### src/rtl/fifo_fill_pkg.sv
// ============================================================================
// Module      : fifo_fill_pkg
// Description : Shared state encoding and default widths for the FIFO fill
//               sequencer.
// Revision    : 1.0 - initial release
// ============================================================================
`default_nettype none

package fifo_fill_pkg;

    typedef enum logic [2:0] {
        IDLE = 3'd0,
        REQ  = 3'd1,
        WAIT = 3'd2,
        PUSH = 3'd3,
        DONE = 3'd4
    } fill_state_t;

    localparam int DATA_WIDTH_DEF = 8;
    localparam int WORD_BYTES_DEF = 8;
    localparam int WORD_W         = DATA_WIDTH_DEF * WORD_BYTES_DEF;

endpackage

`default_nettype wire

### src/rtl/word_unpacker.sv
// ============================================================================
// Module      : word_unpacker
// Description : Holds one fetched memory word and presents it byte by byte,
//               LSB first, with a flag on the final byte.
// Revision    : 1.0 - initial release
// ============================================================================
`default_nettype none

module word_unpacker #(
    parameter int DATA_WIDTH = 8,
    parameter int WORD_BYTES = 8
) (
    input  logic                             clk,
    input  logic                             rst_n,
    input  logic                             load,
    input  logic [DATA_WIDTH*WORD_BYTES-1:0] load_word,
    input  logic                             advance,
    output logic [DATA_WIDTH-1:0]            byte_out,
    output logic                             last_byte
);

    localparam int               CNT_W  = (WORD_BYTES > 1) ? $clog2(WORD_BYTES) : 1;
    localparam logic [CNT_W-1:0] c_last = CNT_W'(WORD_BYTES - 1);

    logic [DATA_WIDTH*WORD_BYTES-1:0] r_word;
    logic [CNT_W-1:0]                 r_byte_cnt;
    logic [DATA_WIDTH-1:0]            w_bytes [WORD_BYTES];

    always_ff @(posedge clk or negedge rst_n) begin
        if (!rst_n) begin
            r_word     <= '0;
            r_byte_cnt <= '0;
        end else if (load) begin
            r_word     <= load_word;
            r_byte_cnt <= '0;
        end else if (advance) begin
            r_byte_cnt <= r_byte_cnt + CNT_W'(1);
        end
    end

    generate
        for (genvar gi = 0; gi < WORD_BYTES; gi++) begin : g_bytes
            assign w_bytes[gi] = r_word[gi*DATA_WIDTH +: DATA_WIDTH];
        end
    endgenerate

    assign byte_out  = w_bytes[r_byte_cnt];
    assign last_byte = (r_byte_cnt == c_last);

endmodule

`default_nettype wire

### src/rtl/fifo_fill_sched.sv
// ============================================================================
// Module      : fifo_fill_sched
// Description : Fetches one word per FIFO over an Avalon-MM read port and
//               pushes its bytes into the matching FIFO. Optional fill-cycle
//               counter enabled by FIFO_FILL_PERF_EN.
// Revision    : 1.0 - initial release
// ============================================================================
`default_nettype none

module fifo_fill_sched
    import fifo_fill_pkg::*;
#(
    parameter int NUM_FIFOS  = 9,
    parameter int DATA_WIDTH = DATA_WIDTH_DEF,
    parameter int WORD_BYTES = WORD_BYTES_DEF,
    parameter int ADDR_WIDTH = 32
) (
    input  logic                             clk,
    input  logic                             rst_n,
    input  logic                             start,
    output logic [ADDR_WIDTH-1:0]            mem_address,
    output logic                             mem_read,
    input  logic                             mem_waitrequest,
    input  logic [DATA_WIDTH*WORD_BYTES-1:0] mem_readdata,
    input  logic                             mem_readdatavalid,
    output logic [NUM_FIFOS-1:0]             fifo_wren,
    output logic [DATA_WIDTH-1:0]            fifo_wdata,
    input  logic [NUM_FIFOS-1:0]             fifo_full,
    output logic                             busy,
    output logic                             fill_done
`ifdef FIFO_FILL_PERF_EN
    ,
    output logic [15:0]                      fill_cycles
`endif
);

    localparam int               IDX_W      = (NUM_FIFOS > 1) ? $clog2(NUM_FIFOS) : 1;
    localparam logic [IDX_W-1:0] c_last_idx = IDX_W'(NUM_FIFOS - 1);

    fill_state_t           r_state;
    fill_state_t           w_state_nxt;
    logic [IDX_W-1:0]      r_idx;
    logic [IDX_W-1:0]      w_idx_nxt;
    logic                  w_load;
    logic                  w_write;
    logic                  w_last;
    logic [DATA_WIDTH-1:0] w_byte;

    // Only the response to our own outstanding read is captured.
    assign w_load = (r_state == WAIT) && mem_readdatavalid;

    word_unpacker #(
        .DATA_WIDTH (DATA_WIDTH),
        .WORD_BYTES (WORD_BYTES)
    ) u_unpacker (
        .clk       (clk),
        .rst_n     (rst_n),
        .load      (w_load),
        .load_word (mem_readdata),
        .advance   (w_write),
        .byte_out  (w_byte),
        .last_byte (w_last)
    );

    always_ff @(posedge clk or negedge rst_n) begin
        if (!rst_n) begin
            r_state <= IDLE;
            r_idx   <= '0;
        end else begin
            r_state <= w_state_nxt;
            r_idx   <= w_idx_nxt;
        end
    end

    always_comb begin
        w_state_nxt = r_state;
        w_idx_nxt   = r_idx;
        w_write     = 1'b0;
        mem_read    = 1'b0;
        mem_address = '0;
        fifo_wren   = '0;
        fifo_wdata  = '0;
        busy        = 1'b0;
        fill_done   = 1'b0;
        case (r_state)
            IDLE: begin
                if (start) begin
                    w_state_nxt = REQ;
                    w_idx_nxt   = '0;
                end
            end
            REQ: begin
                busy        = 1'b1;
                mem_read    = 1'b1;
                mem_address = ADDR_WIDTH'(r_idx);
                if (!mem_waitrequest) begin
                    w_state_nxt = WAIT;
                end
            end
            WAIT: begin
                busy = 1'b1;
                if (mem_readdatavalid) begin
                    w_state_nxt = PUSH;
                end
            end
            PUSH: begin
                busy             = 1'b1;
                fifo_wdata       = w_byte;
                // A full FIFO stalls the current byte in place.
                w_write          = !fifo_full[r_idx];
                fifo_wren[r_idx] = w_write;
                if (w_write && w_last) begin
                    if (r_idx == c_last_idx) begin
                        w_state_nxt = DONE;
                    end else begin
                        w_idx_nxt   = r_idx + IDX_W'(1);
                        w_state_nxt = REQ;
                    end
                end
            end
            DONE: begin
                fill_done   = 1'b1;
                w_state_nxt = IDLE;
            end
            default: begin
                w_state_nxt = IDLE;
            end
        endcase
    end

`ifdef FIFO_FILL_PERF_EN
    logic [15:0] r_fill_cycles;

    always_ff @(posedge clk or negedge rst_n) begin
        if (!rst_n) begin
            r_fill_cycles <= '0;
        end else if ((r_state == IDLE) && start) begin
            r_fill_cycles <= '0;
        end else if (busy && (r_fill_cycles != 16'hFFFF)) begin
            r_fill_cycles <= r_fill_cycles + 16'd1;
        end
    end

    assign fill_cycles = r_fill_cycles;
`endif

endmodule

`default_nettype wire
### config.mk
export PLATFORM = ihp-sg13g2
export DESIGN_NAME = fifo_fill_sched
export DESIGN_NICKNAME = d
export VERILOG_FILES = /design/src/rtl/fifo_fill_pkg.sv /design/src/rtl/word_unpacker.sv /design/src/rtl/fifo_fill_sched.sv
export SDC_FILE = /design/constraint.sdc
export NUM_CORES = 1
export LEC_CHECK = 0
export ABC_AREA = 1
export BUFFER_PORTS_ARGS = -buffer_cell sg13g2_buf_1
export CAP_MARGIN = 20
export CORE_MARGIN = 20
export CORE_UTILIZATION = 25
export CTS_BUF_LIST = sg13g2_buf_16
export DETAILED_ROUTE_END_ITERATION = 8
export SYNTH_ARGS = -nofsm -noshare
export SYNTH_HDL_FRONTEND = slang
export SYNTH_SLANG_ARGS = --single-unit
### constraint.sdc
create_clock -name clk -period 2.23 [get_ports clk]
set_input_delay 0.446 -clock clk [delete_from_list [all_inputs] [get_ports clk]]
set_output_delay 0.446 -clock clk [all_outputs]
set_load 0.03 [all_outputs]
======== After elaboration in Yosys (flattened, before gate mapping) ========
Cells that the tools add are included.
cells by class
  $add $sub $neg .......................... 2
  magnitude comparators ................... 3
  equal/unequal tests ..................... 11
  mux-type cells .......................... 26
  bitwise operators ....................... 2
  reductions and logical operators ........ 10
operator list
  cell                   count
  $bmux W8 S3            1
  $mux W8                3
  $mux W3                7
  $mux W4                4
  $pmux W3 S4            1
  $ne A2 B2 Y1 const B   5
  $and A9 B9 Y9          1
  $mux W9                1
  $pmux W4 S2            1
  $reduce_and A4 Y1      2
  $eq A3 B2 Y1 const B   2
  $eq A3 B3 Y1 const B   2
  $mux W1                6
  $lt A4 B5 Y1 const B   1
  $add A4 B1 Y4 const B  1
  $bmux W1 S4            1
  $demux W1 S4           1
  $eq A4 B4 Y1 const B   1
  $ge A4 B1 Y1 const B   1
  $ge A4 B4 Y1 const B   1
  $not A3 Y4             1
  $reduce_bool A2 Y1     2
  $add A3 B1 Y3 const B  1
  $eq A3 B1 Y1 const B   1
  4 further kinds        6
word-level totals
  bits in registers ....................... 74
  input bits .............................. 78
  output and inout bits ................... 52
  logic and storage cells ................. 58

======== Logic depth before layout (Yosys ltp) ========
Gate-level depths: netlist of the first run.
  depth after elaboration ................. 6
  depth in mapped cells ................... 12
  depth with buffers taken out ............ 11

======== Cells and area by module ========
A second synthesis of the first run with hierarchy kept.
second synthesis, totals
  cell total of the unflattened synthesis .. 437
  area, all modules ....................... 7,484.3 sq um
modules (own cells, without submodules)
  module           instances  cells each  area each (sq um)  sequential area each (sq um)
  word_unpacker    1          292         6,023.8            3,282.2
  fifo_fill_sched  1          145         1,460.5            342.9

======== Worst setup path before layout of the first run ========
Ideal clock, no wire load.
  path type ............................... input to output
  from .................................... input fifo_full[3]
  to ...................................... output fifo_wren[1]
  data arrival time ....................... 1,333 ps
  data required time ...................... 1,784 ps
  path slack .............................. 451 ps
  cell stages on the path ................. 8
  buffers on the path ..................... 1
  cells stage by stage .................... nand3_1 -> nand2_1 -> nor2_1 -> nor2b_1 -> nor2b_2 -> nand3_1 -> buf_2 -> nor4_1
on the way
  word-level cells in the longest chain between the ends .. 5
RTL lines
  element                         RTL line                text
  from (decl)                     fifo_fill_sched.sv:28   input logic [NUM_FIFOS-1:0] fifo_full,
  $bmux W1 S4                     fifo_fill_sched.sv:110  w_write = !fifo_full[r_idx];
  $mux W1 (not written as such)   fifo_fill_sched.sv:110
  $logic_not A1 Y1                fifo_fill_sched.sv:110
  $and A9 B9 Y9 (no source line)  --
  $mux W9                         fifo_fill_sched.sv:85   case (r_state)
  to (decl)                       fifo_fill_sched.sv:26   output logic [NUM_FIFOS-1:0] fifo_wren,
No other way between the ends. The select of a mux whose other input is x is not followed.

======== Final worst setup path of the first run ========
  from .................................... register r_idx[0]
  to ...................................... output fifo_wren[5]
on the way
  word-level cells in the longest chain between the ends .. 6
  elaborated cells on any way between the ends .. 10
  classes of those cells .................. 2 x order compare; 5 x mux; 1 x bitwise; 2 x reduce/logical
RTL lines
  element                                                                    RTL line                text
  from (decl)                                                                fifo_fill_sched.sv:42   logic [IDX_W-1:0] r_idx;
  from (signal assigned)                                                     fifo_fill_sched.sv:71   r_idx <= w_idx_nxt;
  $lt A4 B5 Y1 (not written as such) / $ge A4 B1 Y1 (equally long branches)  fifo_fill_sched.sv:111  fifo_wren[r_idx] = w_write;
  $logic_and A1 B1 Y1 (not written as such)                                  fifo_fill_sched.sv:111
  $mux W1 (not written as such)                                              fifo_fill_sched.sv:111
  $demux W1 S4                                                               fifo_fill_sched.sv:111
  $and A9 B9 Y9 (no source line) *                                           --
  $mux W9 *                                                                  fifo_fill_sched.sv:85
Mark *: on every way between the ends. The rest lies on a longest branch, timed or not. The select of a mux whose other input is x is not followed.

==> results.md, run 1 <==
- Status: complete, but fails checks
- Failing checks: max-fanout violations
- Htree depth: 4
- Latest clock arrival within the worst-skew pair: 0.21 ns
- Compound-cell area share of the yosys netlist: 3.67%
- Area Growth Syn to Fin: 22.4%
- Syn_area_per_cell: around 18 sq um
- # Taps: 0
- Synth warn: 1
- Worst hold slack: ~0.29 ns
- Fmax: 0.481 GHz
- Number of remaining DRC errors: 0
- Die ar.: 43,500 sq um
- Vias in the first global route: roughly 3,300
- VDD IR max: 26.1 mV
- GRT Resource Usage Total: approximately 5.1%
- Sequential-to-total area share from yosys stat: 51.0%
- Total grt overflow: 0
- Dpl hpwl: 13,800 um
- Placed cell area: 7880 sq um
- Critical path class: reg -> out
- Mux share of post-synthesis cell area: 16.3%
- First-pass GRT wire length: 23,700 um
- Final Util: 31.8%
- Gate Count Post-Synth: 399
- Root Driver: buf_16
- Setup Skew: approximately 0.0021 ns
- Pre-CTS setup slack: roughly 0.31 ns
- Reg clk slew, reported paths: 0.02 ns
- Worst min path class: reg -> reg
- Fin nets: 621
- Simple-Gate Fraction of Synth Area: 20.6%
- CTS Buffer Depth: 2
- Avg Vias per Cell: 5.59
- Metal3 routed WL: 7780 um
- Initial Util: 26.0%
- Critical Path Fanout Max: 8
- R2R Setup Slk: 0.75 ns
- Largest family of logic cells by synthesized area: simple AND/OR/NAND/NOR gates
- Antenna viol nets, final: 0
- Pre-antenna DRT Iters: 4
- Leakage power: 1210 nW
- CTS tree: built
- Min cycle time layout: between 2 and 2.5 ns
- Total power draw: 6.00 mW
- Netlist cell types: 29
- Final Instance Area: 8700 sq um
- Total CTS buffers: 17
- Max-slew headroom: 90.4%
- CP required: 1.78 ns
- Actual slew at the worst max-slew pin: 0.240 ns
- Pwr per Cell Area: just under 700 nW/um^2
- Top_reg_cell synth: dfrbpq_1
- Final wirelength: roughly 17,000 um
- Die span in x: approximately 210 um
- Layout cell share with drive strength beyond 1: 5.48%
- Average wire per standard cell: 30.4 um
- Metal4 Wirelength: about 300 um
- Crit start category: flip-flop
- Final period util: just over 90%
- Post-Syn Area: around 7100 sq um
- Initial antenna violation count: 0
- Largest net degree at the start of global routing: 17
- Die height: 209 um
- Xor-xnor portion of the synthesized cell area: 0%
- Setup WS post-layout: 0.151 ns
- Number of antenna cells inserted: 0
- Max-cap violations: 0
- Final setup viols: 0
- CP Capture Type: output port
- Row cnt: 43
- Core area: around 27,000 sq um
- Final GP Congestion: 0.515
- WL Metal2: 8540 um
- Vias: ~3,000
- I/O Buffers: 101
- Slew Limit Fails: 0
- Max-fanout violation count: 1
- Ports: between 100 and 150
- Arr. time, crit path: ~1.6 ns
- Hold Vio Cnt, Final: 0
- #FFs+latches synth: 74
- Drt initial violations: 105
- Highest Signal Layer: Metal4
- Clock sinks: 74
-- final cells by class --
type	instances	area [sq um]
Clock buffer	17	771
Clock inverter	6	32.7
Fill cell	1831	18700
Inverter	22	125
Multi-Input combinational cell	255	2890
Sequential cell	74	3630
Tie cell	28	203
Timing Repair Buffer	145	1060
-- what timing repair did --
action / in CTS / in global routing
setup buffers: 0 / 3
hold buffers: 0 / 0
hold endpoints to repair: 0 / 0
gates resized for setup: 0 / 0
endpoints found under the setup margin: 0 / 7
-- cell usage after synthesis, types with 3 or more instances --
library cell  instances  area [sq um]
buf_1                34           247
nor3_1                9          81.6
o21ai_1               4          36.3
dfrbpq_1             74          3630
nand2b_1             32           290
buf_2                 7          63.5
nand3_1              39           354
mux2_1               64          1160
a21oi_1              16           145
inv_2                 3          21.8
a22oi_1               6          65.1
nor4_1                4          43.5
nand4_1               6          65.3
nand2_1              33           240
inv_1                19           103
and3_1                9           114
buf_8                 4          94.3
nor2b_1               3          27.2
nor2_1               20           145
-- layer usage --
layer	vias up	global-route usage (%)
Metal5	-	0
Metal4	0	0
Metal3	41	8.76
Metal2	1363	12.0
Metal1	1655	-
-- logic make-up after synthesis --
family / after synthesis
AO/OA/AOI/OAI: 27
other: 1
AND/OR/NAND/NOR: 164
buffers and inverters: 69
multiplexers: 64
flip-flops: 74
-- placed cells by master (no fill, tap or decap), drive strengths merged --
cell type	n
buf	162
dfrbpq	74
mux2	64
nand3	39
nand2	35
nand2b	32
tielo	28
inv	28
nor2	22
a21oi	17
nor3	11
and3	9
a22oi	6
nand4	6
nor4	4
o21ai	4
nor2b	4
or2	1
and2	1
-- state kept, by name (all words and copies together) (netlist names) --
signal	flops
r_idx	4
u_unpacker.r_byte_cnt	3
u_unpacker.r_word	64
r_state	3
-- path summary, 6_finish.rpt --
path	start	endpoint	depth (start not counted)
min reg2reg	r_idx[1]$_DFFE_PN0P_	r_idx[1]$_DFFE_PN0P_	2
min	r_idx[1]$_DFFE_PN0P_	r_idx[1]$_DFFE_PN0P_	2
max reg2reg	r_state[2]$_DFFE_PN0P_	u_unpacker.r_word[37]$_DFFE_PN0P_	8
min in group asynchronous	rst_n	r_idx[2]$_DFFE_PN0P_	1
max in group asynchronous	rst_n	u_unpacker.r_word[0]$_DFFE_PN0P_	3
max	r_idx[0]$_DFFE_PN0P_	fifo_wren[5]	11
-- power breakdown --
part	internal, mW	switching (mW)
registers	2.67	0.218
logic	0.765	0.810
clock network	1.11	0.437
total	4.54	1.47
-- critical path: stages (launching register included) --
cell	delay [ns]
dfrbpq_1	0.23
buf_1	0.17
inv_2	0.08
nand3_1	0.05
nand2_1	0.06
nor2_1	0.06
nor2b_1	0.05
nor2b_2	0.06
nand3_1	0.14
buf_1	0.18
nor4_1	0.15
buf_1	0.20
-- metrics by stage --
| step | std cells | TNS, ns |
|---|---|---|
| 2_1_floorplan | 426 | 0 |
| 3_3_place_gp | 521 | 0 |
| 3_5_place_dp | 521 | 0 |
| 4_1_cts | 544 | 0 |
| 5_1_grt | 547 | -0.000113 |
| 6_report | 547 | 0 |
Power figures use the tool's default switching activity.
==> run 2, diff against run 1 <==
- GPL_TIMING_DRIVEN: not set -> 0
- SYNTH_HIERARCHICAL: not set -> 1
==> run 2 against run 1 <==
Net effect: the flow still finishes with violations (max-fanout violations); non-clock buffer count grew 40; count of clock-buffer cells in the layout is the same; synthesized cell count grew 9.5%; via count grew 10%; final cell count grew 14%; largest cell class unchanged; largest power group unchanged; highest routed layer is now Metal5.
==> results.md, run 2 <==
- Fin nets: 695 (+12%)
- Ranking of synthesized cells by area: dfrbpq_1, mux2_1, nor2_1
- Setup Skew: 0.00350 ns (+0.00138 ns)
- Final period util: 94.5% (+1.2 points)
- Ports: 130 (unchanged)
- Fill cells: 1,948 (+6.4%)
- Reg clk slew, reported paths: 0.02 ns (about the same)
- Die span in x: 213 um (+2.1%)
- Placed cell count: 598 (+15%)
- Max reg flops: 64 (unchanged)
- Vias: 3,379 (+10%)
- Fmax: 0.475 GHz (-1.3%)
- Post-synth top cells: dfrbpq_1, nor2_1, mux2_1, nand3_1, nand2_1
- Synth warn: 4 (+3)
- Top-area cell type share of the netlist area: 48.4% (-2.5 points)
- Post-synth top area cell: dfrbpq_1
- Max-cap violations: 0 (unchanged)
- Biggest regs: u_unpacker/r_word x64, r_idx x4
- First-pass GRT wire length: 27,400 um (+16%)
- NetSw: 1.65 mW (+12%)
- Final Non-Filler Cells: 621 (+14%)
- Sequential-to-total area share from yosys stat: 48.4% (-2.5 points)
- CTS tree: built
- Pwr per Cell Area: 676 nW/um^2 (-2.0%)
- Syn_area_per_cell: 17.1 sq um (-3.9%)
- Total power draw: 6.40 mW (+6.5%)
- Number of antenna cells inserted: 0 (unchanged)
- Gate Count Post-Synth: 437 (+9.5%)
- Failing checks: max-fanout violations
- CP required: 1.78 ns (about the same)
- Drt initial violations: 168 (+60%)
- #FFs+latches synth: 74 (unchanged)
- Internal: 4.75 mW (+4.6%)
- Leakage power: 1300 nW (+7.4%)
- Sequential power share: 45.3% (-2.8 points)
- Core area: 29,400 sq um (+7.3%)
- CP Capture Type: output port
- # Taps: 0 (unchanged)
- Comb pwr share: 30.4% (+4.2 points)
- Min cycle time layout: 2.11 ns (+0.0270 ns)
- Pre-CTS setup slack: 0.200 ns (-0.111 ns)
- Average wire per standard cell: 29.6 um (-2.7%)
- Hold Vio Cnt, Final: 0 (unchanged)
- Latest clock arrival within the worst-skew pair: 0.21 ns (about the same)
- Layout cell share with drive strength beyond 1: 9.02% (+3.5 points)
- Final setup viols: 0 (unchanged)
- Post-CTS Setup Bufs: 0 (unchanged)
- Row cnt: 45 (+4.7%)
- Max-slew headroom: 87.3% (-3.1 points)
- Vias in the first global route: 3,585 (+9.1%)
- Number of remaining DRC errors: 0 (unchanged)
- Final GP Congestion: 0.529 (+2.6%)
- Root Driver: buf_16
- Cts hold-fix bufs: 0 (unchanged)
- Placed cell area: 8650 sq um (+9.8%)
- Total grt overflow: 0 (unchanged)
- Initial antenna violation count: 0 (unchanged)
- Netlist cell types: 26 (-10%)
- Antenna viol nets, final: 0 (unchanged)
- Clock sinks: 74 (unchanged)
- Worst min path class: reg -> reg
- CP cell instances: buf_16, buf_2, buf_4, buf_1, nand3_1, nand3_1, nor2_1, nor2_1, nor2b_1, buf_1
- Die ar.: 45,400 sq um (+4.2%)
- Area Growth Syn to Fin: 26.4%
- VDD IR max: 7.60 mV (-71%)
- Avg Vias per Cell: 5.44 (-2.7%)
- Unrepaired setup endpoints after global routing: false
- Dpl hpwl: 15,400 um (+11%)
- Setup WS post-layout: 0.124 ns (-0.0270 ns)
- Clock network power share: 24.3% (-1.4 points)
- Total CTS buffers: 17 (unchanged)
- Slew Limit Fails: 0 (unchanged)
- Top_reg_cell synth: dfrbpq_1
- Crit-path max cell delay: 0.21 ns (-0.02 ns)
- Most frequent cells in the layout: buf_1, nor2_1, dfrbpq_1
- Die height: 213 um (+2.1%)
- Arr. time, crit path: 1.66 ns (+0.03 ns)
- I/O Buffers: 101 (unchanged)
- Max-fanout violation count: 1 (unchanged)
- Actual slew at the worst max-slew pin: 0.317 ns (+0.0772 ns)
- GRT Resource Usage Total: 5.58% (+0.46 points)
- Crit start category: flip-flop
- CTS Buffer Depth: 2 (unchanged)
- Final Instance Area: 9460 sq um (+8.7%)
- Post-Syn Area: 7480 sq um (+5.2%)
- Initial Util: 25.5% (-0.51 points)
- Sw frac: 25.8% (+1.4 points)
- Biggest register: u_unpacker/r_word
- Register area: 3630 sq um (unchanged)
- Critical path class: reg -> out
- Largest net degree at the start of global routing: 17 (unchanged)
- Htree depth: 4 (unchanged)
- Status: complete, but fails checks
- Area occupied by multi-input gates: 3020 sq um (+4.6%)
- Pre-antenna DRT Iters: 4 (unchanged)
- Final wirelength: 18,400 um (+10%)
- Critical-path top delay cell: dfrbpq_1
- Critical Path Fanout Max: 8 (unchanged)
- Commonest non-fill, non-tap cell in the layout: buf_1
[run 2: cell types whose count changed after synthesis, sizes merged, moves of 9 or more]
| cell | before | now |
|---|---|---|
| a21oi | 17 | 6 |
| and3 | 9 | 0 |
| nand2b | 32 | 0 |
| nor2 | 22 | 76 |
| nor2b | 4 | 13 |
| nor3 | 11 | 32 |
[run 2: cell type report]
cell class / instances / area share [%]
sequential: 74 / 38.3
multi-input combinational: 287 / 32.0
tie: 28 / 2.15
clock buffer: 17 / 8.15
inverter: 24 / 1.76
clock inverter: 6 / 0.345
buffer: 51 / 6.98
timing repair buffer: 134 / 10.3
[run 2: logic make-up (layout without fill, tap and decap cells)]
group                  Yosys count  after routing  share of synthesized area (%)
and+or+nand+nor                212            212                           23.6
buffers and inverters           75            232                           11.1
DFF                             74             74                           48.4
muxes                           62             62                           15.0
AOI/OAI and AO/OA               13             13                           1.77
other                            1             28                         0.0970
[run 2: power by group through the flow]
stage | sequential [mW] | clock, mW | combinational [mW]
global placement | 2.91 | 0 | 1.87
finish | 2.90 | 1.55 | 1.95
CTS | 2.90 | 1.56 | 1.95
floorplan | 2.83 | 0 | 1.48
global route | 2.95 | 1.62 | 2.13
detailed placement | 2.92 | 0 | 1.94
[run 2: timing repair]
| item | CTS | global route |
|---|---|---|
| pin swaps | 0 | 0 |
| endpoints found under the setup margin | 6 | 1 |
| resized for setup | 1 | 1 |
[run 2: critical path, delay by kind of cell (launching register included)]
family | cells | cell delay (ns)
buffers and inverters | 5 | 0.76
flip-flops | 1 | 0.21
AND/OR/NAND/NOR | 5 | 0.48
[run 2: per-layer routing]
layer,up-vias,GRT usage (%),wire length (um)
Metal1,1833,-,-
Metal5,-,0,31
Metal2,1485,14.0,9710
Metal3,56,8.77,8190
Metal4,5,0.0886,431
[run 2: path summary, 6_finish.rpt]
check                                                      from                                 to  slack, ns  depth (start not counted)
max                        u_unpacker/r_byte_cnt[0]$_DFFE_PN0P_                      fifo_wdata[0]       0.12                         10
min                           u_unpacker/r_word[15]$_DFFE_PN0P_  u_unpacker/r_word[15]$_DFFE_PN0P_       0.30                          2
max reg2reg                              r_state[2]$_DFFE_PN0P_  u_unpacker/r_word[48]$_DFFE_PN0P_       0.49                         11
min reg2reg                   u_unpacker/r_word[15]$_DFFE_PN0P_  u_unpacker/r_word[15]$_DFFE_PN0P_       0.30                          2
max in group asynchronous                                 rst_n  u_unpacker/r_word[52]$_DFFE_PN0P_       0.85                          5
min in group asynchronous                                 rst_n  u_unpacker/r_word[43]$_DFFE_PN0P_       0.79                          3
[run 2: stage by stage]
stage | util [%] | hold slack (ns) | setup TNS [ns]
6_report | 32.2 | 0.296 | 0
3_5_place_dp | 29.4 | 0.288 | 0
4_1_cts | 32.2 | 0.296 | 0
3_3_place_gp | 28.6 | 0.285 | -18.70
2_1_floorplan | - | 0.272 | 0
5_1_grt | 32.2 | 0.316 | 0
==> run 3, diff against run 2 <==
- CELL_PAD_IN_SITES_DETAIL_PLACEMENT: not set -> 0
- CELL_PAD_IN_SITES_GLOBAL_PLACEMENT: not set -> 1
- PLACE_DENSITY_LB_ADDON: not set -> 0.1
==> run 3 against run 2 <==
Net effect: worst setup slack gained 0.033 ns; clock power is essentially flat; non-clock buffer count is the same; combinational power is essentially flat; the flow still finishes with violations (max-fanout violations); global-route usage grew 0.47 points; cell area is essentially flat; critical endpoint is now fifo_wdata[4].
==> results.md, run 3 (synthesis results as in run 2) <==
- Status: complete, but fails checks
- Failing checks: max-fanout violations
- Arr. time, crit path: 1.63 ns (-0.03 ns)
- Fin nets: 695 (unchanged)
- Final wirelength: 19,900 um (+8.2%)
- Core area: 29,400 sq um (unchanged)
- Pre-antenna DRT Iters: 5 (+1)
- Critical Path Fanout Max: 8 (unchanged)
- Root Driver: buf_16
- Fmax: 0.482 GHz (+1.6%)
- Antenna viol nets, final: 0 (unchanged)
- Dpl hpwl: 16,600 um (+7.5%)
- Total CTS buffers: 17 (unchanged)
- Reg2reg end: u_unpacker/r_word[46]$_DFFE_PN0P_
- Avg Vias per Cell: 5.41 (-0.50%)
- Final period util: 93.0% (-1.5 points)
- CTS Buffer Depth: 2 (unchanged)
- Sw frac: 26.1% (+0.32 points)
- Placed cell count: 598 (unchanged)
- Reg clk slew, reported paths: 0.02 ns (about the same)
- Slew Limit Fails: 0 (unchanged)
- Total power draw: 6.43 mW (+0.51%)
- Reg2Reg Launch Point: r_state[2]$_DFFE_PN0P_
- Latest clock arrival within the worst-skew pair: 0.21 ns (about the same)
- Metal3 routed WL: 9560 um (+17%)
- Setup Skew: 0.00332 ns (-0.000183 ns)
- Worst min path class: reg -> reg
- Max reg flops: 64 (unchanged)
- Crit start category: flip-flop
- CP Capture Type: output port
- I/O Buffers: 101 (unchanged)
- Sequential power share: 45.0% (-0.3 points)
- Metal4 Wirelength: 126 um (-71%)
- HP Start: u_unpacker/r_word[15]$_DFFE_PN0P_
- Max-fanout violation count: 1 (unchanged)
- Internal: 4.75 mW (about the same)
- Vias: 3,362 (-0.50%)
- Fill cells: 1,997 (+2.5%)
- Biggest regs: u_unpacker/r_word x64, r_idx x4
- Hold Vio Cnt, Final: 0 (unchanged)
- Number of remaining DRC errors: 0 (unchanged)
- Ports: 130 (unchanged)
- Comb pwr share: 30.7% (+0.3 points)
- Area Growth Syn to Fin: 26.4% (about the same)
- Vias in the first global route: 3,873 (+8.0%)
- Final Non-Filler Cells: 621 (unchanged)
- Initial antenna violation count: 0 (unchanged)
- CP required: 1.78 ns (about the same)
- Total grt overflow: 0 (unchanged)
- Post-CTS Setup Bufs: 0 (unchanged)
- First-pass GRT wire length: 29,600 um (+7.8%)
- # Taps: 0 (unchanged)
- VDD IR max: 10.3 mV (+36%)
- Max-cap violations: 0 (unchanged)
- Commonest non-fill, non-tap cell in the layout: buf_1
- Die height: 213 um (unchanged)
- Clock network power share: 24.3% (about the same)
- Most frequent cells in the layout: buf_1, nor2_1, dfrbpq_1
- Final setup viols: 0 (unchanged)
- Row cnt: 45 (unchanged)
- Min cycle time layout: 2.07 ns (-0.0329 ns)
- Drt initial violations: 104 (-38%)
- Worst reg2reg path depth: 11 (unchanged)
- Largest net degree at the start of global routing: 17 (unchanged)
- Biggest register: u_unpacker/r_word
- Setup TNS: 0 ns (unchanged)
- Final GP Congestion: 0.538 (+1.9%)
- Initial Util: 25.5% (unchanged)
- Average wire per standard cell: 32.0 um (+8.2%)
- Die ar.: 45,400 sq um (unchanged)
- NetSw: 1.68 mW (+1.8%)
- Hold path depth: 2 (unchanged)
- Number of antenna cells inserted: 0 (unchanged)
- GRT Resource Usage Total: 6.05% (+0.47 points)
- Worst Hold End: u_unpacker/r_word[15]$_DFFE_PN0P_
- Die span in x: 213 um (unchanged)
- Leakage power: 1290 nW (-0.66%)
- Max-slew headroom: 87.7% (+0.32 points)
- Htree depth: 4 (unchanged)
- Actual slew at the worst max-slew pin: 0.309 ns (-0.00794 ns)
- Clock sinks: 74 (unchanged)
- Unrepaired setup endpoints after global routing: false
- WL Metal2: 10,200 um (+4.9%)
- Worst hold slack: 0.306 ns (+0.00999 ns)
- Pwr per Cell Area: 679 nW/um^2 (+0.47%)
- Layout cell share with drive strength beyond 1: 9.34% (+0.32 points)
- Critical path class: reg -> out
- CTS tree: built
- R2R Setup Slk: 0.47 ns (-0.02 ns)
## run 3: changes by cell type in the layout (fill, tap and decap cells not counted)
cell	change
buf_1	-2
buf_2	+2
## run 3: power groups by stage
| stage | Clock [mW] | Combinational [mW] | Sequential, mW |
|---|---|---|---|
| 6_report | 1.56 | 1.97 | 2.89 |
| 3_3_place_gp | 0 | 1.92 | 2.93 |
| 5_1_grt | 1.64 | 2.19 | 2.95 |
| 3_5_place_dp | 0 | 1.98 | 2.91 |
| 4_1_cts | 1.59 | 1.99 | 2.91 |
| 2_1_floorplan | 0 | 1.48 | 2.83 |
## run 3: how the worst max path moves through the flow
stage | from | to | depth (start not counted)
6_report | u_unpacker/r_byte_cnt[0]$_DFFE_PN0P_ | fifo_wdata[4] | 10
5_1_grt | u_unpacker/r_byte_cnt[0]$_DFFE_PN0P_ | fifo_wdata[6] | 10
2_1_floorplan | fifo_full[3] | fifo_wren[0] | 8
4_1_cts | u_unpacker/r_byte_cnt[0]$_DFFE_PN0P_ | fifo_wdata[4] | 10
3_5_place_dp | u_unpacker/r_byte_cnt[0]$_DFFE_PN0P_ | fifo_wdata[4] | 10
3_3_place_gp | rst_n | u_unpacker/r_word[13]$_DFFE_PN0P_ | 1
## run 3: worst max-delay path, cell delays in order (launching register included)
cell and delay, ns:
dfrbpq_1 0.21, buf_16 0.09, buf_2 0.17, buf_8 0.12, buf_1 0.19, nor2_1 0.08, nor3_1 0.11, nor2_1 0.07
nor2_1 0.06, nor2b_1 0.13, buf_1 0.18
## run 3: what timing repair did
item                                   CTS  global route
setup endpoints to repair                7             3
pin swaps                                0             0
gates resized for setup                  1             3
endpoints found under the hold margin    0             0
hold buffers                             0             0
## run 3: through the flow
stage | setup WS (ns) | cell area, sq um | utilization (%)
floorplan | 0.550 | 7680 | -
global route | 0.00870 | 9460 | 32.2
global placement | -0.444 | 8410 | 28.6
CTS | 0.0527 | 9460 | 32.2
detailed placement | 0.163 | 8650 | 29.4
finish | 0.157 | 9460 | 32.2
## run 3: per-layer routing
layer	up-vias	GRT usage, %	part of all wire (%)
Metal2	1521	14.0	51
Metal4	0	0	0.63
Metal1	1827	-	-
Metal5	-	0	0
Metal3	14	10.5	48
## run 3: layout make-up
type,instances,area [sq um],area share [%]
flip-flops and latches,74,3630,38.3
multi-input cells,287,3020,32.0
repair buffers,134,980,10.4
clock buffers,17,771,8.15
plain buffers,51,660,6.98
tie cells,28,203,2.15
inverters,24,167,1.76
clock inverters,6,32.7,0.345
